==> config.mk <==
export PLATFORM = ihp-sg13g2
export DESIGN_NAME = i2s_source_sched
export DESIGN_NICKNAME = d
export VERILOG_FILES = /design/src/rtl/i2s_source_sched.sv
export SDC_FILE = /design/constraint.sdc
export NUM_CORES = 1
export LEC_CHECK = 0
export ABC_AREA = 1
export BUFFER_PORTS_ARGS = -buffer_cell sg13g2_buf_2
export CORE_MARGIN = 20
export CORE_UTILIZATION = 35
export DETAILED_ROUTE_END_ITERATION = 6
export GPL_TIMING_DRIVEN = 0
export HOLD_SLACK_MARGIN = 0.1
export PLACE_DENSITY = 0.61
export SYNTH_ARGS = -nofsm -noshare
export SYNTH_HDL_FRONTEND = slang
export SYNTH_SLANG_ARGS = --single-unit
==> constraint.sdc <==
create_clock -name i_clk -period 2.42 [get_ports i_clk]
set_input_delay 0.363 -clock i_clk [delete_from_list [all_inputs] [get_ports i_clk]]
set_output_delay 0.363 -clock i_clk [all_outputs]
set_load 0.005 [all_outputs]
==> src/rtl/i2s_source_sched.sv <==
// Sample-source scheduler for the I2S transmitter: picks silence, a square tone or
// a CPU-fed stream FIFO on each frame request, substituting on underrun.
module i2s_source_sched #(
  parameter int DEPTH = 4
) (
  input  logic                    i_clk,
  input  logic                    i_rst,
  input  logic [1:0]              i_mode,
  input  logic [23:0]             i_tone_half,
  input  logic [31:0]             i_tone_hi,
  input  logic [31:0]             i_tone_lo,
  input  logic                    i_s_valid,
  input  logic [31:0]             i_s_data,
  output logic                    o_s_ready,
  input  logic                    i_frame_req,
  output logic [31:0]             o_tx_data,
  output logic                    o_tx_valid,
  output logic [$clog2(DEPTH):0]  o_fifo_level,
  output logic [15:0]             o_underrun_cnt
);

  localparam int AW = $clog2(DEPTH);
  localparam int LW = AW + 1;
  localparam logic [LW-1:0] LVL_ONE  = LW'(1);
  localparam logic [LW-1:0] LVL_FULL = LW'(DEPTH);
  localparam logic [AW-1:0] PTR_ONE  = AW'(1);

  // Free-running tone generator
  logic [23:0] r_tcnt;
  logic        r_phase;
  logic [23:0] w_half;
  logic        w_wrap;
  logic [31:0] w_tone;

  assign w_half = (i_tone_half == 24'd0) ? 24'd1 : i_tone_half;
  // >= rather than == so a shrinking half-period wraps immediately
  assign w_wrap = (r_tcnt >= (w_half - 24'd1));
  assign w_tone = r_phase ? i_tone_lo : i_tone_hi;

  always_ff @(posedge i_clk) begin
    if (i_rst) begin
      r_tcnt  <= 24'd0;
      r_phase <= 1'b0;
    end else if (w_wrap) begin
      r_tcnt  <= 24'd0;
      r_phase <= ~r_phase;
    end else begin
      r_tcnt  <= r_tcnt + 24'd1;
    end
  end

  // Stream FIFO
  logic [31:0]   r_mem [DEPTH];
  logic [AW-1:0] r_wptr;
  logic [AW-1:0] r_rptr;
  logic [LW-1:0] r_level;
  logic [LW-1:0] w_level_next;
  logic          r_s_ready;
  logic          w_flush;
  logic          w_stream;
  logic          w_empty;
  logic          w_push;
  logic          w_pop;
  logic          w_underrun;

  assign w_flush    = (i_mode == 2'd0);
  assign w_stream   = i_mode[1];
  assign w_empty    = (r_level == '0);
  assign w_push     = i_s_valid && r_s_ready && !w_flush && !i_rst;
  assign w_pop      = i_frame_req && w_stream && !w_empty;
  assign w_underrun = i_frame_req && w_stream && w_empty;

  always_comb begin
    w_level_next = r_level;
    if (w_flush) begin
      w_level_next = '0;
    end else begin
      case ({w_push, w_pop})
        2'b10:   w_level_next = r_level + LVL_ONE;
        2'b01:   w_level_next = r_level - LVL_ONE;
        default: w_level_next = r_level;
      endcase
    end
  end

  always_ff @(posedge i_clk) begin
    if (i_rst) begin
      r_wptr    <= '0;
      r_rptr    <= '0;
      r_level   <= '0;
      r_s_ready <= 1'b0;
    end else begin
      if (w_flush) begin
        r_wptr <= '0;
        r_rptr <= '0;
      end else begin
        if (w_push) r_wptr <= r_wptr + PTR_ONE;
        if (w_pop)  r_rptr <= r_rptr + PTR_ONE;
      end
      r_level   <= w_level_next;
      r_s_ready <= (w_level_next != LVL_FULL);
    end
  end

  always_ff @(posedge i_clk) begin
    if (w_push) r_mem[r_wptr] <= i_s_data;
  end

  // Output sample register and underrun counter
  logic [31:0] r_tx_data;
  logic        r_tx_valid;
  logic [15:0] r_underrun_cnt;

  always_ff @(posedge i_clk) begin
    if (i_rst) begin
      r_tx_data      <= 32'd0;
      r_tx_valid     <= 1'b0;
      r_underrun_cnt <= 16'd0;
    end else begin
      r_tx_valid <= i_frame_req;
      if (i_frame_req) begin
        case (i_mode)
          2'd0:    r_tx_data <= 32'd0;
          2'd1:    r_tx_data <= w_tone;
          default: begin
            if (!w_empty)            r_tx_data <= r_mem[r_rptr];
            else if (i_mode == 2'd3) r_tx_data <= w_tone;
            else                     r_tx_data <= 32'd0;
          end
        endcase
      end
      if (w_underrun && (r_underrun_cnt != 16'hFFFF))
        r_underrun_cnt <= r_underrun_cnt + 16'd1;
    end
  end

  assign o_s_ready      = r_s_ready;
  assign o_tx_data      = r_tx_data;
  assign o_tx_valid     = r_tx_valid;
  assign o_fifo_level   = r_level;
  assign o_underrun_cnt = r_underrun_cnt;

endmodule

== Yosys cells after proc, flatten, opt, wreduce, memory -nomap -nowiden ==
Memories as Yosys holds them, arrays and structs flattened. A register that Yosys moved wholly into a read port is not among the register bits.
Index checks and enable logic that the tools add are counted.

* Add/sub/neg operators: 7
* Order comparisons: 1
* Equal/unequal tests: 6
* Mux-type cells: 11
* Bitwise gates (word level): 1
* Reduce and logical (&&, ||, !) cells: 15

{| class="wikitable"
|+ Operator list
! kind !! count
|-
| two-way mux 32 bit || 3
|-
| one-hot mux 32 bit (2 select lines) || 1
|-
| adder 24 x 1 -> 24 bit (second input constant) || 1
|-
| greater-or-equal comparator 24 bit || 1
|-
| zero test 24 bit || 1
|-
| two-way mux 24 bit || 1
|-
| subtractor 24 x 1 -> 24 bit (second input constant) || 1
|-
| adder 16 x 1 -> 16 bit (second input constant) || 1
|-
| inequality test 16 bit (second input constant) || 1
|-
| logical AND 1 bit || 7
|-
| one-hot mux 3 bit (2 select lines) || 1
|-
| adder 2 x 1 -> 2 bit (second input constant) || 2
|-
| == test 2 x 1 -> 1 bit (second input constant) || 2
|-
| == test 2 bit (second input constant) || 2
|-
| two-way mux 2 bit || 2
|-
| OR reduction 2 bit || 2
|-
| adder 3 x 1 -> 3 bit (second input constant) || 1
|-
| zero test 1 bit || 3
|-
| zero test 3 bit || 1
|-
| two-way mux 3 bit || 1
|-
| inequality test 3 bit (second input constant) || 1
|-
| subtractor 3 x 1 -> 3 bit (second input constant) || 1
|-
| zero test 2 bit || 1
|-
| two-way mux 1 bit || 2
|-
| NOT 1 bit || 1
|}

* Register bits: 82
* RAM bits: 128
* Output and inout port bits: 53
* Logic and storage cells: 51
* Memories kept: 1

{| class="wikitable"
|+ Memory list
! memory !! depth !! bits a word !! rd ports !! clocked after Yosys merged registers in !! wr ports !! line !! source
|-
| r_mem || 4 || 32 || 1 || 1 || 1 || 53 || <nowiki>logic [31:0] r_mem [DEPTH];</nowiki>
|}

== Depth between registers and ports, before layout ==
Gate-level depths: netlist (run 1).

* Word-level depth: 8
* Depth in mapped cells: 32

== Worst setup path after synthesis (run 1) ==
OpenSTA, ideal clock, no wires.

* Path type: input to register
* From: input port i_tone_half[13]
* To: register r_tcnt[15]
* Arrival: 2.002 ns
* Setup slack: 0.289 ns
* Stages on the path: 26
* Path buffers: 2
* Path through: nor2_1 nand2_1 nor2_1 nand2_2 nor2b_1 nor3_2 nand3_1 nor2_2 nand2_2 nor2_2 nand2_1 nor2_1 nand2_1 o21ai_1 nand2b_1 o21ai_1 nor3_1 nand2_1 nand2_1 nand2_1 nand2_1 nand2_2 nand3_1 buf_4 buf_8 nor3_1

* Cells in the longest elaborated chain, start to end: 5

{| class="wikitable"
|+ RTL lines
! item !! line !! source
|-
| start: declaration || 9 || <nowiki>input logic [23:0] i_tone_half,</nowiki>
|-
| zero test 24 bit || 35 || <nowiki>assign w_half = (i_tone_half == 24'd0) ? 24'd1 : i_tone_half;</nowiki>
|-
| two-way mux 24 bit * || 35 ||
|-
| subtractor 24 x 1 -> 24 bit * || 37 || <nowiki>assign w_wrap = (r_tcnt >= (w_half - 24'd1));</nowiki>
|-
| greater-or-equal comparator 24 bit * || 37 ||
|-
| OR reduction 2 bit (no line) * || -- ||
|-
| end signal: assignment || 48 || <nowiki>r_tcnt <= r_tcnt + 24'd1;</nowiki>
|-
| end: declaration || 29 || <nowiki>logic [23:0] r_tcnt;</nowiki>
|}

Mark *: on every way between the ends. The rest lies on a longest branch, timed or not.
A chain may end at the register's enable or synchronous reset.

== Final worst setup path (run 1) ==
* From: register r_tcnt[1]
* To: register r_tcnt[12]

* Cells in the longest elaborated chain, start to end: 2
* Elaborated cells between the ends (all ways): 3
* Classes of those cells: add/sub: 1; order compare: 1; reduce/logical: 1

{| class="wikitable"
|+ RTL lines
! item !! line
|-
| greater-or-equal comparator 24 bit || 37
|-
| OR reduction 2 bit (no line) || --
|}

Parallel ways exist; a longest one is shown, timed or not.

==> flow_metrics.tcl, run 1 <==
set metrics [dict create \
    antenna_cells 0 \
    path_max_fanout 4 \
    critPathArrivalTime_ns 2.54 \
    worstPathRequired_ns 2.60 \
    finalHoldViolations 0 \
    num_vias 10600 \
    multi_input_area_sq_um 8320 \
    ys_seq_area_frac 0.519 \
    filler_cell_count 3474 \
    grtUsageTotal 0.0827 \
    slew_violations 0 \
    r2r_start "r_tcnt[1]$_SDFF_PP0_" \
    die_y_microns 279 \
    hp-start "i_rst" \
    skew_ns 0.0133 \
    ff2ff_setup_slack_ns 0.06 \
    ys_ff_latch 212 \
    r2r_end "r_tcnt[12]$_SDFF_PP0_" \
    whs_ns 0.229 \
    min_to "o_underrun_cnt[2]$_SDFFE_PP0P_" \
    seqCellArea_sq_um 10400 \
    portBuffers 175 \
    reg2reg_depth 28 \
    tns_ns 0 \
    clk_path_buf_depth 3 \
    end_kind "flip-flop" \
    crit_slowest_cell "dfrbpq_2" \
    fin_nets 2058 \
    firstDrtPassIters 4 \
    ant_nets 0 \
    clkSinkCount 212 \
    rows 62 \
    clock_latency_ns 0.31 \
    ir_drop_mv 4.72 \
    avgSynthCellArea_sq_um 14.4 \
    routed_wire_length_per_instance_microns 26.4 \
    first_iter_violations 545 \
    grtUsagemetal2 0.195 \
    cpPeakStageDelay_ns 0.20 \
    slew_headroom 0.890 \
    dpl.hpwl_microns 41500 \
    antenna_found_initial 0 \
    layout-drive-gt1-share 0.153 \
    drt_wl_total_microns 51000 \
    cts_tree "built" \
    gp_congestion 0.490 \
    min_period_ns 2.36 \
    setup_viol 0 \
    hold_path_class "in2reg" \
    p_per_area_nw_per_um2 334 \
    grt_pass1_vias 10800 \
    hold_buffers 0 \
    grt_overflow 0 \
    busiest_layer "Metal2" \
    netlist_instances 1390 \
    die_w_microns 279 \
    criticalPathCategory "reg2reg" \
    worstMarginPinSlew_ns 0.277 \
    grt_use_metal3 0.138 \
    io_pins 179 \
    cts.clk_slew.worst_paths_ns 0.03 \
    cts_made_buffers 32 \
    synth_area_sq_um 20000 \
    crit_start "r_tcnt[1]$_SDFF_PP0_" \
    hold_path_depth 2 \
    cts-root-buf "buf_8" \
    period_share 0.976 \
    status "completed" \
    taps 0 \
    start_kind "flip-flop" \
    grt_use_metal4 0.00403 \
    dieArea_sq_um 78000 \
    synth.distinct_cells 31 \
    htreeDepth 2 \
    viasPerCell 5.47 \
    critPathMostFrequentCell "buf_1" \
    initial_core_util 0.357 \
    drcViolationCount 0 \
    drv_fanout 0 \
    grt_pass1_wl_microns 74600 \
    core-area_sq_um 56000 \
    syn_to_final_growth_pct 28.6 \
    cap_violations 0 \
    p_leak_uw 2.00 \
    clock.fmax_mhz 423 \
    grt_max_degree 9 \
    ys.warnings.count 1 \
]
-- registers in the layout, indices dropped and copies added (netlist names), named ones only --
register,flops
o_s_ready,1
o_underrun_cnt,16
r_wptr,2
r_tcnt,24
o_fifo_level,3
o_tx_data,32
r_rptr,2
o_tx_valid,1
r_phase,1
r_mem,128
-- stage by stage --
stage               std cells  cell area, sq um  worst slack [ns]  utilization  power [uW]
finish                   1932             25800            0.0585        0.460        8600
global route             1932             25800            -0.121        0.460        8850
global placement         1776             23100            -0.168        0.413        5730
floorplan                1601             21600             0.289            -        5480
detailed placement       1853             23700            -0.375        0.423        5760
CTS                      1887             25100           0.00125        0.448        8610
-- where the power goes --
part           internal [uW]  switching [uW]
clock network           1830            1020
registers               5040            79.0
logic                    239             384
-- cell families after synthesis --
| family | after synthesis | synth area share |
|---|---|---|
| compound gates | 448 | 0.204 |
| xor+xnor | 18 | 0.0130 |
| buf+inv | 237 | 0.0745 |
| flops | 212 | 0.519 |
| other cells | 1 | 0.000362 |
| simple gates | 474 | 0.190 |
-- metal layers --
metal / up-vias / wire length, microns
Metal1: 5597 / -
Metal2: 4771 / 26300
Metal3: 191 / 23000
Metal4: 0 / 1700
Metal5: - / 0
-- worst max-delay path by stage --
stage / end
floorplan: r_tcnt[15]$_SDFF_PP0_
global placement: r_tcnt[17]$_SDFF_PP0_
detailed placement: r_tcnt[17]$_SDFF_PP0_
CTS: r_tcnt[17]$_SDFF_PP0_
global route: r_tcnt[12]$_SDFF_PP0_
finish: r_tcnt[12]$_SDFF_PP0_
-- layout make-up --
cell class | count | area share
Timing Repair Buffer | 297 | 0.101
Inverter | 153 | 0.0329
Buffer | 84 | 0.0256
Sequential cell | 212 | 0.403
Tie cell | 212 | 0.0597
Multi-Input combinational cell | 940 | 0.323
Clock inverter | 1 | 0.000423
Clock buffer | 33 | 0.0539
-- cell usage in the layout, fill, tap and decap left out, types with 29 or more instances in the layout --
master    count
nand2_1     178
inv_1       149
buf_16       29
buf_1       198
nor2_1      141
dfrbpq_1    210
o21ai_1     268
a21oi_1     173
buf_2       172
tiehi       212
-- cells in the mapped netlist, drive strengths merged --
library cell / number / area (sq um)
and2: 5 / 45.4
a21oi: 173 / 1570
nand2b: 10 / 96.2
nand3b: 1 / 12.7
a221oi: 1 / 14.5
nand3: 18 / 163
nor2b: 16 / 149
o21ai: 268 / 2430
tiehi: 1 / 7.26
and3: 2 / 25.4
dfrbpq: 212 / 10400
xor2: 7 / 102
inv: 153 / 840
nand2: 205 / 1540
a22oi: 6 / 65.1
xnor2: 11 / 160
or2: 3 / 27.2
nor4: 1 / 10.9
nor3: 42 / 417
nand4: 5 / 54.4
nor2: 166 / 1260
buf: 84 / 651
-- worst max-delay path, delay by kind of cell, from the launching register on --
family | cells | cell delay (ns)
flops | 1 | 0.20
buf+inv | 15 | 1.09
simple gates | 13 | 0.95
-- what timing repair did --
action                                  in CTS  in global routing
pin swaps                                    0                 27
setup buffers                                0                 46
endpoints found under the setup margin      16                 53
gates resized for setup                      2                 54
Note: power is estimated with default switching activity, not from simulation.
==> run 2: changes to the inputs <==
--- a/config.mk
+++ b/config.mk
@@ -7,12 +7,13 @@
 export LEC_CHECK = 0
 export ABC_AREA = 1
 export BUFFER_PORTS_ARGS = -buffer_cell sg13g2_buf_2
-export CORE_MARGIN = 20
+export CORE_ASPECT_RATIO = 0.7
+export CORE_MARGIN = 24
 export CORE_UTILIZATION = 35
 export DETAILED_ROUTE_END_ITERATION = 6
 export GPL_TIMING_DRIVEN = 0
 export HOLD_SLACK_MARGIN = 0.1
-export PLACE_DENSITY = 0.61
+export PLACE_DENSITY = 0.63
 export SYNTH_ARGS = -nofsm -noshare
 export SYNTH_HDL_FRONTEND = slang
 export SYNTH_SLANG_ARGS = --single-unit
==> constraint.sdc (replaced) <==
create_clock -name i_clk -period 2.05 [get_ports i_clk]
set_input_delay 0.3075 -clock i_clk [delete_from_list [all_inputs] [get_ports i_clk]]
set_output_delay 0.3075 -clock i_clk [all_outputs]
set_load 0.005 [all_outputs]
==> run 2 against run 1 <==
  * The run now ends with negative setup slack unresolved
  * Critical path depth fell by 3
  * Flip-flop and latch count unchanged
  * Utilization increased by 1.5 points
  * Sequential share of layout area decreased by 1.3 points
  * Via count rose by 1.5%
  * Final cell count increased by 1.5%
  * Count of clock-buffer cells in the layout stayed put
  * Largest power group unchanged
==> flow_metrics.tcl, run 2 (synthesis gave the netlist of run 1 again) <==
set metrics [dict create \
    violations "negative setup slack" \
    worstMarginPinSlew_ns 0.288 \
    period_share 1.10 \
    finalHoldViolations 0 \
    clk_path_buf_depth 3 \
    drt_wl_total_microns 53000 \
    place_inst 1853 \
    cts_made_buffers 32 \
    total_power_uw 10500 \
    grtUsageTotal 0.0806 \
    critPathArrivalTime_ns 2.39 \
    layout-drive-gt1-share 0.174 \
    hold_path_class "in2reg" \
    die_w_microns 334 \
    viasPerCell 5.47 \
    htreeDepth 2 \
    clkSinkCount 212 \
    filler_cell_count 3370 \
    syn_to_final_growth_pct 33.1 \
    r2r_start "r_tcnt[1]$_SDFF_PP0_" \
    cap_violations 0 \
    grt_pass1_wl_microns 77200 \
    min_period_ns 2.26 \
    rsz0062_at_grt "yes" \
    grt_overflow 0 \
    p_per_area_nw_per_um2 392 \
    drcViolationCount 0 \
    criticalPathCategory "in2reg" \
    core-area_sq_um 56100 \
    fin_nets 2087 \
    portBuffers 175 \
    dpl.hpwl_microns 42200 \
    status "finished, violations left" \
    start_kind "input port" \
    reg2reg_depth 28 \
    regMostFlops "r_mem" \
    ant_nets 0 \
    setup_viol 25 \
    r2r_end "r_tcnt[8]$_SDFF_PP0_" \
    grt_pass1_vias 10900 \
    gp_congestion 0.555 \
    hold_path_depth 2 \
    rows 52 \
    cts-root-buf "buf_16" \
    final_cells 1961 \
    drv_fanout 0 \
    ir_drop_mv 7.88 \
    slew_headroom 0.885 \
    clock.fmax_mhz 443 \
    first_iter_violations 605 \
    antenna_found_initial 0 \
    antenna_cells 0 \
    end_kind "flip-flop" \
    clock_latency_ns 0.25 \
    die_y_microns 248 \
    io_pins 179 \
    dieArea_sq_um 82800 \
    post-place-ws_ns -0.707 \
    min_to "o_underrun_cnt[3]$_SDFFE_PP0P_" \
    taps 0 \
    layout_common_cells "268 x o21ai_1, 217 x buf_1, 212 x tiehi" \
    ff2ff_setup_slack_ns -0.10 \
    cts.clk_slew.worst_paths_ns 0.03 \
    skew_ns 0.00710 \
    fin_ws_ns -0.206 \
    cts_tree "built" \
    initial_core_util 0.357 \
    grt_max_degree 9 \
    largest_register_ffs 128 \
    slew_violations 0 \
    num_vias 10700 \
    p_leak_uw 1.98 \
    worstPathRequired_ns 2.18 \
    firstDrtPassIters 7 \
    path_max_fanout 4 \
    layout_commonest_cell "o21ai_1" \
    hold_buffers 0 \
    routed_wire_length_per_instance_microns 27.1 \
    hp-start "i_rst" \
]
[run 2: cell count changes in the layout (fill, tap and decap cells not counted), moves of 3 or more]
cell | before | now
buf_16 | 29 | 43
a21oi_2 | 0 | 4
inv_2 | 2 | 5
nor2_1 | 141 | 130
nand2_1 | 178 | 164
buf_2 | 172 | 165
buf_1 | 198 | 217
dfrbpq_1 | 210 | 207
nand2_2 | 27 | 41
nor2_2 | 25 | 36
a21oi_1 | 173 | 169
dfrbpq_2 | 2 | 5
[run 2: how the worst max path moves through the flow]
stage,startpoint,end,slack [ns],depth (start not counted)
2_1_floorplan,i_tone_half[1],r_tcnt[15]$_SDFF_PP0_,-0.01,23
3_3_place_gp,i_tone_half[4],r_tcnt[15]$_SDFF_PP0_,-0.45,27
3_5_place_dp,i_tone_half[20],r_tcnt[9]$_SDFF_PP0_,-0.71,25
4_1_cts,i_tone_half[20],r_tcnt[15]$_SDFF_PP0_,-0.11,25
5_1_grt,i_tone_half[21],r_tcnt[7]$_SDFF_PP0_,-0.35,33
6_report,i_tone_half[21],r_tcnt[18]$_SDFF_PP0_,-0.21,25
[run 2: layer usage]
metal,global-route usage,up-vias,wire length (microns)
Metal1,-,5656,-
Metal2,0.182,4858,26700
Metal3,0.143,204,25200
Metal4,0.000670,2,1160
Metal5,0,-,1
[run 2: area by class of cell]
type                    instances  area [sq um]  share of cell area
flip-flops and latches        212         10400               0.390
multi-input cells             940          8450               0.317
repair buffers                327          3280               0.123
tie cells                     212          1540              0.0577
clock buffers                  33          1500              0.0562
inverters                     153           842              0.0316
plain buffers                  83           644              0.0242
clock inverters                 1          10.9            0.000408
[run 2: through the flow]
step / cell area (sq um) / TNS (ns) / util / hold WS, ns
CTS: 26100 / -2.43 / 0.464 / 0.195
floorplan: 21600 / -0.129 / - / 0.268
detailed placement: 23800 / -35.87 / 0.423 / 0.281
global placement: 23200 / -15.59 / 0.413 / 0.278
global route: 26700 / -8.29 / 0.475 / 0.210
finish: 26700 / -4.59 / 0.475 / 0.228
[run 2: worst max-delay path: stages]
cell      delay (ns)
buf_16          0.05
nor2_2          0.04
nand2_2         0.04
nor2_2          0.05
nor2b_2         0.09
nor3_2          0.10
nand3_1         0.13
nor2_2          0.12
nand3_1         0.13
nor2_2          0.09
nand2b_2        0.08
nor2b_2         0.12
nand2b_1        0.08
a22oi_1         0.13
nor2_1          0.08
nand3b_1        0.14
nor2_2          0.09
nand2_2         0.06
nand2_2         0.04
nand2_2         0.06
nand3_1         0.05
buf_4           0.12
buf_8           0.08
buf_2           0.08
nor3_2          0.03
[run 2: power breakdown]
group / total, uW / switching [uW] / internal [uW]
clock: 3610 / 1260 / 2350
combinational: 799 / 469 / 329
sequential: 6050 / 92.5 / 5960
total: 10500 / 1820 / 8630
[run 2: what timing repair did]
action / 4_1_cts / 5_1_grt
setup endpoints to repair: 53 / 67
setup buffers: 51 / 32
pin swaps: 37 / 31
gates resized for setup: 56 / 57
==> run 3: changes to the inputs <==
--- a/config.mk
+++ b/config.mk
@@ -7,13 +7,15 @@
 export LEC_CHECK = 0
 export ABC_AREA = 1
 export BUFFER_PORTS_ARGS = -buffer_cell sg13g2_buf_2
+export CELL_PAD_IN_SITES_DETAIL_PLACEMENT = 2
+export CELL_PAD_IN_SITES_GLOBAL_PLACEMENT = 2
 export CORE_ASPECT_RATIO = 0.7
 export CORE_MARGIN = 24
-export CORE_UTILIZATION = 35
+export CORE_UTILIZATION = 33
 export DETAILED_ROUTE_END_ITERATION = 6
 export GPL_TIMING_DRIVEN = 0
 export HOLD_SLACK_MARGIN = 0.1
-export PLACE_DENSITY = 0.63
+export PLACE_DENSITY = 0.85
 export SYNTH_ARGS = -nofsm -noshare
 export SYNTH_HDL_FRONTEND = slang
 export SYNTH_SLANG_ARGS = --single-unit
==> run 3 against run 2 <==
  * The run still ends with negative setup slack unresolved
  * Wire length grew 45%
  * Sequential power is essentially flat
  * Combinational power grew 14%
  * Utilization shrank 0.49 points
  * Sequential share of layout area shrank 1.5 points
  * Final cell count grew 5.9%
  * Clock skew grew 0.0016 ns
  * Die area grew 5.0%
  * Non-clock buffer count grew 115
  * Count of clock-buffer cells in the layout is the same
  * Critical endpoint is now r_tcnt[8]$_SDFF_PP0_
  * Highest routed layer unchanged
==> flow_metrics.tcl, run 3 (synthesis gave the netlist of run 1 again) <==
set metrics [dict create \
    period_share 1.41 \
    drt-metal2-wl_microns 40500 \
    path_max_fanout 8 \
    start_kind "input port" \
    num_vias 12300 \
    largest_register_ffs 128 \
    ant_nets 0 \
    dpl_cell_area_sq_um 23800 \
    critPathArrivalTime_ns 3.01 \
    rsz0062_at_grt "yes" \
    cts.clk_slew.worst_paths_ns 0.03 \
    critPathMostFrequentCell "nand2_2" \
    slew_headroom 0.862 \
    reg2reg_depth 31 \
    crit_slowest_cell "nand3_1" \
    criticalPathCategory "in2reg" \
    drv_fanout 0 \
    busiest_layer "Metal2" \
    finalHoldViolations 0 \
    worstPathRequired_ns 2.17 \
    clkSinkCount 212 \
    layout_commonest_cell "buf_1" \
    layout_common_cells "322 x buf_1, 268 x o21ai_1, 212 x tiehi" \
    layout-drive-gt1-share 0.180 \
    cts_made_buffers 32 \
    cts_tree "built" \
    die_y_microns 254 \
    final_area_sq_um 27700 \
    io_pins 179 \
    status "finished, violations left" \
    grt_use_metal3 0.164 \
    whs_ns 0.263 \
    hold_path_class "in2reg" \
    core-area_sq_um 58900 \
    viasPerCell 5.92 \
    drt_wl_total_microns 76700 \
    worstMarginPinSlew_ns 0.345 \
    fin_ws_ns -0.845 \
    hold_buffers 0 \
    p_leak_uw 2.06 \
    antenna_found_initial 0 \
    antenna_cells 0 \
    rows 53 \
    htreeDepth 2 \
    grt_pass1_vias 12700 \
    hold_path_depth 2 \
    firstDrtPassIters 5 \
    clock.fmax_mhz 345 \
    clock_latency_ns 0.26 \
    grtUsageTotal 0.107 \
    violations "negative setup slack" \
    cts-root-buf "buf_16" \
    ir_drop_mv 11.5 \
    regMostFlops "r_mem" \
    grtUsagemetal2 0.269 \
    first_iter_violations 775 \
    dieArea_sq_um 87000 \
    drcViolationCount 0 \
    die_w_microns 342 \
    taps 0 \
    end_kind "flip-flop" \
    gp_congestion 0.555 \
    grt_pass1_wl_microns 105000 \
    setup_viol 41 \
    skew_ns 0.00874 \
    syn_to_final_growth_pct 38.3 \
    portBuffers 175 \
    cpPeakStageDelay_ns 0.19 \
    wl_metal3_microns 31800 \
    grt_max_degree 9 \
    routed_wire_length_per_instance_microns 36.9 \
    slew_violations 0 \
    wl_metal4_microns 4320 \
    grt_overflow 0 \
    dpl.hpwl_microns 49600 \
    cap_violations 0 \
    grt_use_metal4 0.00768 \
    post-place-ws_ns -0.865 \
    p_per_area_nw_per_um2 386 \
    clk_path_buf_depth 3 \
    fin_nets 2202 \
    initial_core_util 0.340 \
    min_period_ns 2.90 \
]
run 3: cell types whose count changed in the layout (fill, tap and decap cells not counted), moves of 6 or more:
cell     before  now
nor3_2       19   28
nor2_1      130  119
nor2_2       36   47
nand2_1     164  170
nand2_2      41   35
nor2b_1      13    7
nor2b_2       3    9
nor3_1       23   14
buf_1       217  322
buf_8        15   25
run 3: final timing paths:
path	slack (ns)	to	startpoint
worst min register to register	0.29	r_mem[2][0]$_DFFE_PP_	r_mem[2][0]$_DFFE_PP_
worst max register to register	-0.65	r_tcnt[23]$_SDFF_PP0_	r_tcnt[0]$_SDFF_PP0_
worst min-delay path	0.26	o_underrun_cnt[2]$_SDFFE_PP0P_	i_rst
worst max-delay path	-0.85	r_tcnt[8]$_SDFF_PP0_	i_tone_half[4]
run 3: per-stage QoR:
step	setup TNS, ns	utilization	std cells	power [uW]
floorplan	-0.129	-	1601	6470
global placement	-20.35	0.394	1776	6780
detailed placement	-52.49	0.403	1853	6840
CTS	-5.12	0.461	2053	10600
global route	-24.42	0.470	2076	11000
finish	-20.59	0.470	2076	10700
run 3: per-layer routing:
layer   vias up  share of wire
Metal5        -         0.0011
Metal4       14          0.056
Metal3      444           0.41
Metal2     5934           0.53
Metal1     5890              -
run 3: report_power, final:
| group | switching, uW | internal (uW) | total [uW] |
|---|---|---|---|
| combinational | 562 | 352 | 914 |
| sequential | 102 | 5960 | 6060 |
| clock | 1370 | 2350 | 3720 |
| total | 2040 | 8660 | 10700 |
run 3: worst max-delay path: cells and delay by family:
family,cells,cell delay (ns)
XOR/XNOR,1,0.14
buffers and inverters,8,0.73
AND/OR/NAND/NOR,22,1.83
run 3: repair_timing:
action                                  CTS  global route
resized for setup                        82            72
setup buffers                           172            51
pin swaps                                46            47
endpoints found under the setup margin   71            69
run 3: area by class of cell:
class | instances | area, sq um
timing repair buffer | 441 | 4180
clock buffer | 33 | 1500
sequential | 212 | 10400
tie | 212 | 1540
inverter | 153 | 847
clock inverter | 1 | 10.9
multi-input combinational | 940 | 8540
fill | 3953 | 31200
buffer | 84 | 689
